--- src/rtl/matrix_result_streamer.sv ---
// Purpose: snapshots a packed 5x5 product matrix on start and streams its c_m x c_n elements row-major.
// Latency: first element presented the cycle after an accepted start; one element per beat thereafter.
// Backpressure: valid/ready; all outputs hold while o_out_valid && !i_out_ready.
module matrix_result_streamer #(
    parameter int ELEM_W  = 16,
    parameter int MAX_DIM = 5
) (
    input  logic                                i_clk,
    input  logic                                i_reset,
    input  logic                                i_start,
    input  logic                                i_in_valid,
    input  logic                                i_in_error,
    input  logic [2:0]                          i_c_m,
    input  logic [2:0]                          i_c_n,
    input  logic [MAX_DIM*MAX_DIM*ELEM_W-1:0]   i_mat_in,
    output logic [ELEM_W-1:0]                   o_out_data,
    output logic [2:0]                          o_out_row,
    output logic [2:0]                          o_out_col,
    output logic                                o_out_valid,
    input  logic                                i_out_ready,
    output logic                                o_out_last_col,
    output logic                                o_out_last,
    output logic                                o_busy,
    output logic                                o_done,
    output logic                                o_err
);

    localparam int MAT_W = MAX_DIM * MAX_DIM * ELEM_W;

    typedef enum logic [1:0] {S_IDLE, S_SEND, S_DONE} state_t;

    state_t             r_state;
    logic [MAT_W-1:0]   r_buf;
    logic [2:0]         r_cm;
    logic [2:0]         r_cn;
    logic [ELEM_W-1:0]  r_data;
    logic [2:0]         r_row;
    logic [2:0]         r_col;
    logic               r_valid;
    logic               r_last_col;
    logic               r_last;
    logic               r_busy;
    logic               r_done;
    logic               r_err;

    logic               w_cap_ok;
    logic               w_beat;
    logic               w_row_end;
    logic [2:0]         w_nrow;
    logic [2:0]         w_ncol;
    logic [8:0]         w_off;
    logic [ELEM_W-1:0]  w_next_data;
    logic               w_next_last_col;
    logic               w_next_last;

    assign w_cap_ok = i_in_valid && !i_in_error
                   && (i_c_m >= 3'd1) && (i_c_m <= 3'(MAX_DIM))
                   && (i_c_n >= 3'd1) && (i_c_n <= 3'(MAX_DIM));

    assign w_beat = r_valid && i_out_ready;

    // Next position after a non-final beat; the row never advances past the
    // last captured row, so the element offset always stays inside r_buf.
    assign w_row_end = (r_col == r_cn - 3'd1);
    assign w_ncol    = w_row_end ? 3'd0 : r_col + 3'd1;
    assign w_nrow    = (w_row_end && (r_row != r_cm - 3'd1)) ? r_row + 3'd1 : r_row;

    assign w_off           = ((9'(w_nrow) * 9'(MAX_DIM)) + 9'(w_ncol)) * 9'(ELEM_W);
    assign w_next_data     = r_buf[w_off +: ELEM_W];
    assign w_next_last_col = (w_ncol == r_cn - 3'd1);
    assign w_next_last     = w_next_last_col && (w_nrow == r_cm - 3'd1);

    // Control FSM with every output registered, so nothing downstream sees a path from i_out_ready.
    always_ff @(posedge i_clk or posedge i_reset) begin
        if (i_reset) begin
            r_state    <= S_IDLE;
            r_buf      <= '0;
            r_cm       <= 3'd0;
            r_cn       <= 3'd0;
            r_data     <= '0;
            r_row      <= 3'd0;
            r_col      <= 3'd0;
            r_valid    <= 1'b0;
            r_last_col <= 1'b0;
            r_last     <= 1'b0;
            r_busy     <= 1'b0;
            r_done     <= 1'b0;
            r_err      <= 1'b0;
        end else begin
            r_err  <= 1'b0;
            r_done <= 1'b0;
            case (r_state)
                S_IDLE: begin
                    if (i_start) begin
                        if (w_cap_ok) begin
                            r_buf      <= i_mat_in;
                            r_cm       <= i_c_m;
                            r_cn       <= i_c_n;
                            r_row      <= 3'd0;
                            r_col      <= 3'd0;
                            r_data     <= i_mat_in[ELEM_W-1:0];
                            r_valid    <= 1'b1;
                            r_busy     <= 1'b1;
                            r_last_col <= (i_c_n == 3'd1);
                            r_last     <= (i_c_n == 3'd1) && (i_c_m == 3'd1);
                            r_state    <= S_SEND;
                        end else begin
                            r_err <= 1'b1;
                        end
                    end
                end
                S_SEND: begin
                    if (w_beat) begin
                        if (r_last) begin
                            r_valid    <= 1'b0;
                            r_last     <= 1'b0;
                            r_last_col <= 1'b0;
                            r_done     <= 1'b1;
                            r_state    <= S_DONE;
                        end else begin
                            r_row      <= w_nrow;
                            r_col      <= w_ncol;
                            r_data     <= w_next_data;
                            r_last_col <= w_next_last_col;
                            r_last     <= w_next_last;
                        end
                    end
                end
                S_DONE: begin
                    r_busy  <= 1'b0;
                    r_state <= S_IDLE;
                end
                default: begin
                    r_valid <= 1'b0;
                    r_busy  <= 1'b0;
                    r_state <= S_IDLE;
                end
            endcase
        end
    end

    assign o_out_data     = r_data;
    assign o_out_row      = r_row;
    assign o_out_col      = r_col;
    assign o_out_valid    = r_valid;
    assign o_out_last_col = r_last_col;
    assign o_out_last     = r_last;
    assign o_busy         = r_busy;
    assign o_done         = r_done;
    assign o_err          = r_err;

endmodule

--- config.mk ---
export PLATFORM = ihp-sg13g2
export DESIGN_NAME = matrix_result_streamer
export DESIGN_NICKNAME = d
export VERILOG_FILES = /design/src/rtl/matrix_result_streamer.sv
export SDC_FILE = /design/constraint.sdc
export NUM_CORES = 1
export LEC_CHECK = 0
export ABC_AREA = 1
export BUFFER_PORTS_ARGS = -buffer_cell sg13g2_buf_2
export CAP_MARGIN = 25
export CORE_MARGIN = 20
export CORE_UTILIZATION = 51
export CTS_CLUSTER_SIZE = 4
export DETAILED_ROUTE_END_ITERATION = 16
export PLACE_DENSITY = 0.88
export REMOVE_ABC_BUFFERS = 1
export SETUP_SLACK_MARGIN = 0.15
export SLEW_MARGIN = 20
export SYNTH_ARGS = -nofsm -noshare
export SYNTH_HDL_FRONTEND = slang
export SYNTH_SLANG_ARGS = --single-unit
--- constraint.sdc ---
create_clock -name i_clk -period 9.7 [get_ports i_clk]
set_clock_uncertainty 0.15 [all_clocks]
set_input_delay 1.94 -clock i_clk [delete_from_list [all_inputs] [get_ports i_clk]]
set_output_delay 1.94 -clock i_clk [all_outputs]
set_load 0.01 [all_outputs]
==> flow_metrics.tcl, run 1 <==
set metrics [dict create \
    status "finished with violations" \
    violations "max-fanout violations" \
    synth_warnings 1 \
    ff2ff_setup_slack_ps 5810 \
    grt_overflow_total 0 \
    nets 3248 \
    crit_fanout 8 \
    synthFlopType "dfrbpq_1" \
    yosys.cell_count.top_type "dfrbpq_1" \
    areaGrowthSynthToFinish_pct 24.50 \
    cpMostUsedCell "buf_1" \
    synthTopCellsByArea "dfrbpq_1 (53%), mux2_1 (16%), nand3_1 (5.5%)" \
    crit_chain "buf_2, nor3_1, nor3_1, nand2_1, buf_1, buf_1, buf_1, buf_1, buf_1, buf_1, buf_1, buf_1, buf_1, buf_1, mux2_1" \
    worstSetupEndpointType "flop" \
    path_class "primary input to flop" \
    grt.busiest_layer "Metal2" \
    tap_cells 0 \
    drive_gt1_share_pct 23.23 \
    die_y_um 320.9 \
    ant_nets 0 \
    fin_util_pct 64.75 \
    io_buffer_count 439 \
    dr_wl_metal3_um 43260 \
    die-area_sq_um 103000 \
    clock_sinks 436 \
    core_area_sq_um 77350 \
    critPathBufInv 11 \
    drt-metal2-wl_um 53640 \
    endpoint "r_buf[300]$_DFFE_PP0P_" \
    grt_use_metal4_pct 1.293 \
    postCtsSetupRepairBufs 0 \
    route.metal4.wl_um 7451 \
    gp_congestion 0.5772 \
    worst_pin_slew_ps 580.3 \
    cts-hold-fix-buffers 0 \
    clk_latency_ps 340 \
    grt_max_degree 17 \
    metal2_usage_pct 32.73 \
    drt_pre_antenna_iters 5 \
    setup_violations 0 \
    yosys_register_bits 436 \
    hold_class "flop to flop" \
    fin_crit_sh_pct 49.58 \
    drv_fanout 1 \
    fin_area_sq_um 50090 \
    cpPeakStageDelay_ps 280 \
    netlist.area_leader.share_pct 53.09 \
    initial_utilization_pct 52.01 \
    fillers 3345 \
    cts-htree-levels 4 \
    reg2reg_depth 28 \
    r2r-start "r_cn[0]$_DFFE_PP0P_" \
    slew_violations 0 \
    antenna_cells 0 \
    cts_resized 0 \
    crit_start "i_c_m[0]" \
    worst_ep_arrival_time_ps 4870 \
    crit_cells 15 \
    antenna_found_initial 0 \
    syn_avg_cell_area_sq_um 18.75 \
    startpoint_type "primary input" \
    ios 440 \
    dpl.hpwl_um 79230 \
    drt_iter0_markers 1494 \
    routed_wirelength_um 104400 \
    slew_headroom_pct 76.86 \
    vias 18908 \
    root_buffer "buf_16" \
    grt_usage_pct 12.89 \
    cts.clk_slew.worst_paths_ps 20 \
    viasPerCell 6.665 \
    synth_largest_area_cell "dfrbpq_1" \
    netlist_area_sq_um 40230 \
    grt_setup_unrepaired "no" \
    syn_inst 2146 \
    hold_viol 0 \
    synth.distinct_cells 33 \
    cts_tree "done" \
    fin_hold_ws_ps 141.2 \
    min_path_cells 2 \
    yosys-top-cells-count "dfrbpq_1 (436), mux2_1 (355), nand3_1 (243)" \
    grt_use_metal3_pct 19.09 \
    grt_pass1_wl_um 150900 \
    row_count 73 \
    postPlaceCellArea_sq_um 44240 \
    path_delay_family "buffers and inverters" \
    first_global_vias 19020 \
    min_period_ps 4810 \
    numCtsBuffers 126 \
    seq_area_frac_synth_pct 53.09 \
    required_ps 9760 \
    cp_slowest_cell "buf_1" \
    r2r-end "o_out_data[9]$_DFFE_PP0P_" \
    clk_path_buf_depth 3 \
    die_w_um 320.9 \
    fmax_ghz 0.2079 \
    drc 0 \
    route.detailed.wl_per_inst_um 36.81 \
    drv_cap 0 \
]
[cell families after synthesis]
kind of cell	after synthesis	synth area share [%]
multiplexers	355	16.01
buffers and inverters	246	6.255
flip-flops	436	53.09
AO/OA/AOI/OAI	190	4.582
XOR/XNOR	15	0.5412
AND/OR/NAND/NOR	904	19.52
[how the worst min path moves through the flow]
stage,slack (ps),end,start
floorplan,120,r_buf[159]$_DFFE_PP0P_,r_buf[159]$_DFFE_PP0P_
detailed placement,130,o_out_last_col$_DFFE_PP0P_,o_out_last_col$_DFFE_PP0P_
CTS,140,o_out_last_col$_DFFE_PP0P_,o_out_last_col$_DFFE_PP0P_
global route,150,r_buf[375]$_DFFE_PP0P_,r_buf[375]$_DFFE_PP0P_
global placement,130,r_buf[374]$_DFFE_PP0P_,r_buf[374]$_DFFE_PP0P_
finish,140,r_buf[238]$_DFFE_PP0P_,r_buf[238]$_DFFE_PP0P_
[layer usage]
metal	up-vias	part of all wire, %
Metal4	13	7.1
Metal3	910	41
Metal2	8992	51
Metal5	-	0.072
Metal1	8993	-
[placed cells by master (no fill, tap or decap)]
cell type    n
inv_1       81
a221oi_1     1
nor4_1       1
nand4_1      4
xor2_1       5
xnor2_1     10
nand2b_2     2
buf_1      283
nor2_1     149
nand2_2     24
buf_2      439
mux2_1     355
a21oi_2     20
o21ai_1     34
nor3_2       2
buf_16     129
a22oi_1      3
and3_1       1
nor2b_1     57
nor3_1      37
nand2_1    229
nor2_2      26
inv_2        3
and2_1       2
nand3_1    243
nand3b_1    46
nand2b_1    69
a21oi_1    132
nor2b_2     12
inv_4        2
dfrbpq_1   436
[layout make-up]
type / instances / area, sq um / share of cell area, %
sequential: 436 / 21360 / 42.64
multi-input combinational: 1464 / 16360 / 32.66
inverter: 86 / 484.4 / 0.9672
clock buffer: 129 / 5851 / 11.68
timing repair buffer: 722 / 6037 / 12.05
[through the flow]
step | setup TNS, ps | worst slack [ps] | cells
finish | 0 | 4890 | 2837
global route | 0 | 4744 | 2837
CTS | 0 | 4928 | 2837
detailed placement | 0 | 4585 | 2708
global placement | 0 | 4672 | 2708
floorplan | -983860 | -2630 | 1986
[sequential cells by signal (all words and copies together), names as in the netlist]
register and count:
r_buf 400, o_out_data 16, o_out_col 3, o_out_row 3
r_cm 3, r_cn 3, r_state 2, o_busy 1
o_done 1, o_err 1, o_out_last 1, o_out_last_col 1
o_out_valid 1
[tightest hold or removal path, delay by kind of cell, from the launching register on]
family | cells | cell delay [ps]
DFF | 1 | 160
buffers and inverters | 1 | 40
AOI/OAI and AO/OA | 1 | 50
Power of run 1 is left out: the tool's default activity adds up to more than one toggle a clock period on the data nets, which glitch-free logic cannot reach.
==> run 2: changes to the inputs <==
CORE_UTILIZATION = 56   (was 51)
PLACE_DENSITY = 0.91   (was 0.88)
clock period = 4.7 ns   (was 9.7 ns; I/O delays follow)
==> flow_metrics.tcl, run 2 (same netlist as run 1, synthesis figures left out) <==
set metrics [dict create \
    postCtsSetupRepairBufs 0 \
    startpoint_type "flop" \
    grt_usage_pct 14.43 \
    path_class "flop to flop" \
    slew_headroom_pct 75.55 \
    metal2_usage_pct 36.57 \
    viasPerCell 6.878 \
    critPathBufInv 7 \
    grt_setup_unrepaired "no" \
    setup_violations 0 \
    fmax_ghz 0.2718 \
    required_ps 4840 \
    initial_utilization_pct 56.77 \
    cts_resized 0 \
    clock_sinks 436 \
    ios 440 \
    nets 3246 \
    cts-hold-fix-buffers 0 \
    vias 19498 \
    fin_crit_sh_pct 78.27 \
    status "finished with violations" \
    gp_congestion 0.5707 \
    drt_iter0_markers 1511 \
    cpPeakStageDelay_ps 230 \
    clk_path_buf_depth 3 \
    drt_pre_antenna_iters 6 \
    crit_cells 27 \
    antenna_cells 0 \
    drive_gt1_share_pct 23.56 \
    tap_cells 0 \
    worst_ep_arrival_time_ps 3820 \
    areaGrowthSynthToFinish_pct 24.45 \
    grt_pass1_wl_um 155900 \
    grt_max_degree 17 \
    fin_setup_tns_ps 0 \
    core_area_sq_um 70870 \
    min_path_cells 2 \
    dpl.hpwl_um 80170 \
    min_period_ps 3679 \
    drv_fanout 1 \
    final_cell_mix "buf_2 (448), dfrbpq_1 (436), mux2_1 (355), buf_1 (272), nand3_1 (243)" \
    cts-htree-levels 4 \
    row_count 70 \
    die_y_um 308.0 \
    violations "max-fanout violations" \
    slew_violations 0 \
    hold_viol 0 \
    hold_class "flop to flop" \
    drv_cap 0 \
    io_buffer_count 439 \
    antenna_found_initial 0 \
    root_buffer "buf_8" \
    ff2ff_setup_slack_ps 1020 \
    cp_slowest_cell "dfrbpq_1" \
    route.detailed.wl_per_inst_um 38.19 \
    grt_use_metal3_pct 20.80 \
    grt_overflow_total 0 \
    grt_use_metal4_pct 2.102 \
    routed_wirelength_um 108300 \
    largest_reg_flops 400 \
    grt.busiest_layer "Metal2" \
    clk_latency_ps 420 \
    numCtsBuffers 126 \
    crit_fanout 8 \
    cpMostUsedCell "buf_1" \
    fin_util_pct 70.65 \
    worstSetupEndpointType "flop" \
    reg2reg_depth 27 \
    largest-register "r_buf" \
    ant_nets 0 \
    drc 0 \
    worst_pin_slew_ps 613.0 \
    die_w_um 308.0 \
    cts_tree "done" \
    die-area_sq_um 94890 \
    cts.clk_slew.worst_paths_ps 20 \
    first_global_vias 19310 \
    layout_commonest_cell "buf_2" \
    path_delay_family "simple AND/OR/NAND/NOR gates" \
]
==> run 2: routing by layer <==
layer   part of all wire [%]  wire (um)  up-vias
Metal2                    50      54430     9308
Metal5                  0.20        220        -
Metal4                   9.2       9934       12
Metal3                    40      43680     1185
Metal1                     -          -     8993
==> run 2: path summary, 6_finish.rpt <==
kind | from | endpoint
max | r_cn[0]$_DFFE_PP0P_ | o_out_data[12]$_DFFE_PP0P_
min | r_buf[381]$_DFFE_PP0P_ | r_buf[381]$_DFFE_PP0P_
max reg2reg | r_cn[0]$_DFFE_PP0P_ | o_out_data[12]$_DFFE_PP0P_
max in group asynchronous | i_reset | r_buf[203]$_DFFE_PP0P_
min in group asynchronous | i_reset | r_buf[266]$_DFFE_PP0P_
min reg2reg | r_buf[381]$_DFFE_PP0P_ | r_buf[381]$_DFFE_PP0P_
==> run 2: per-stage QoR <==
step | hold slack, ps | std cells | setup slack [ps] | cell area (sq um)
2_1_floorplan | 119.2 | 1986 | -6630 | 38200
3_3_place_gp | 131.2 | 2706 | 1306 | 44240
3_5_place_dp | 136.9 | 2706 | 1200 | 44240
4_1_cts | 142.5 | 2835 | 1124 | 50070
5_1_grt | 157.7 | 2835 | 793.2 | 50070
6_report | 140.1 | 2835 | 1021 | 50070
==> run 2: tightest hold or removal path: cells and delay by family, from the launching register on <==
family | cells | cell delay (ps)
buf+inv | 1 | 40
compound gates | 1 | 50
flops | 1 | 160
==> run 2: final cells by class <==
type / instances / area (sq um)
Inverter: 86 / 484.4
Sequential cell: 436 / 21360
Multi-Input combinational cell: 1464 / 16360
Fill cell: 2762 / 20800
Clock buffer: 129 / 5830
Timing Repair Buffer: 720 / 6038
Power of run 2 is left out for the same reason.
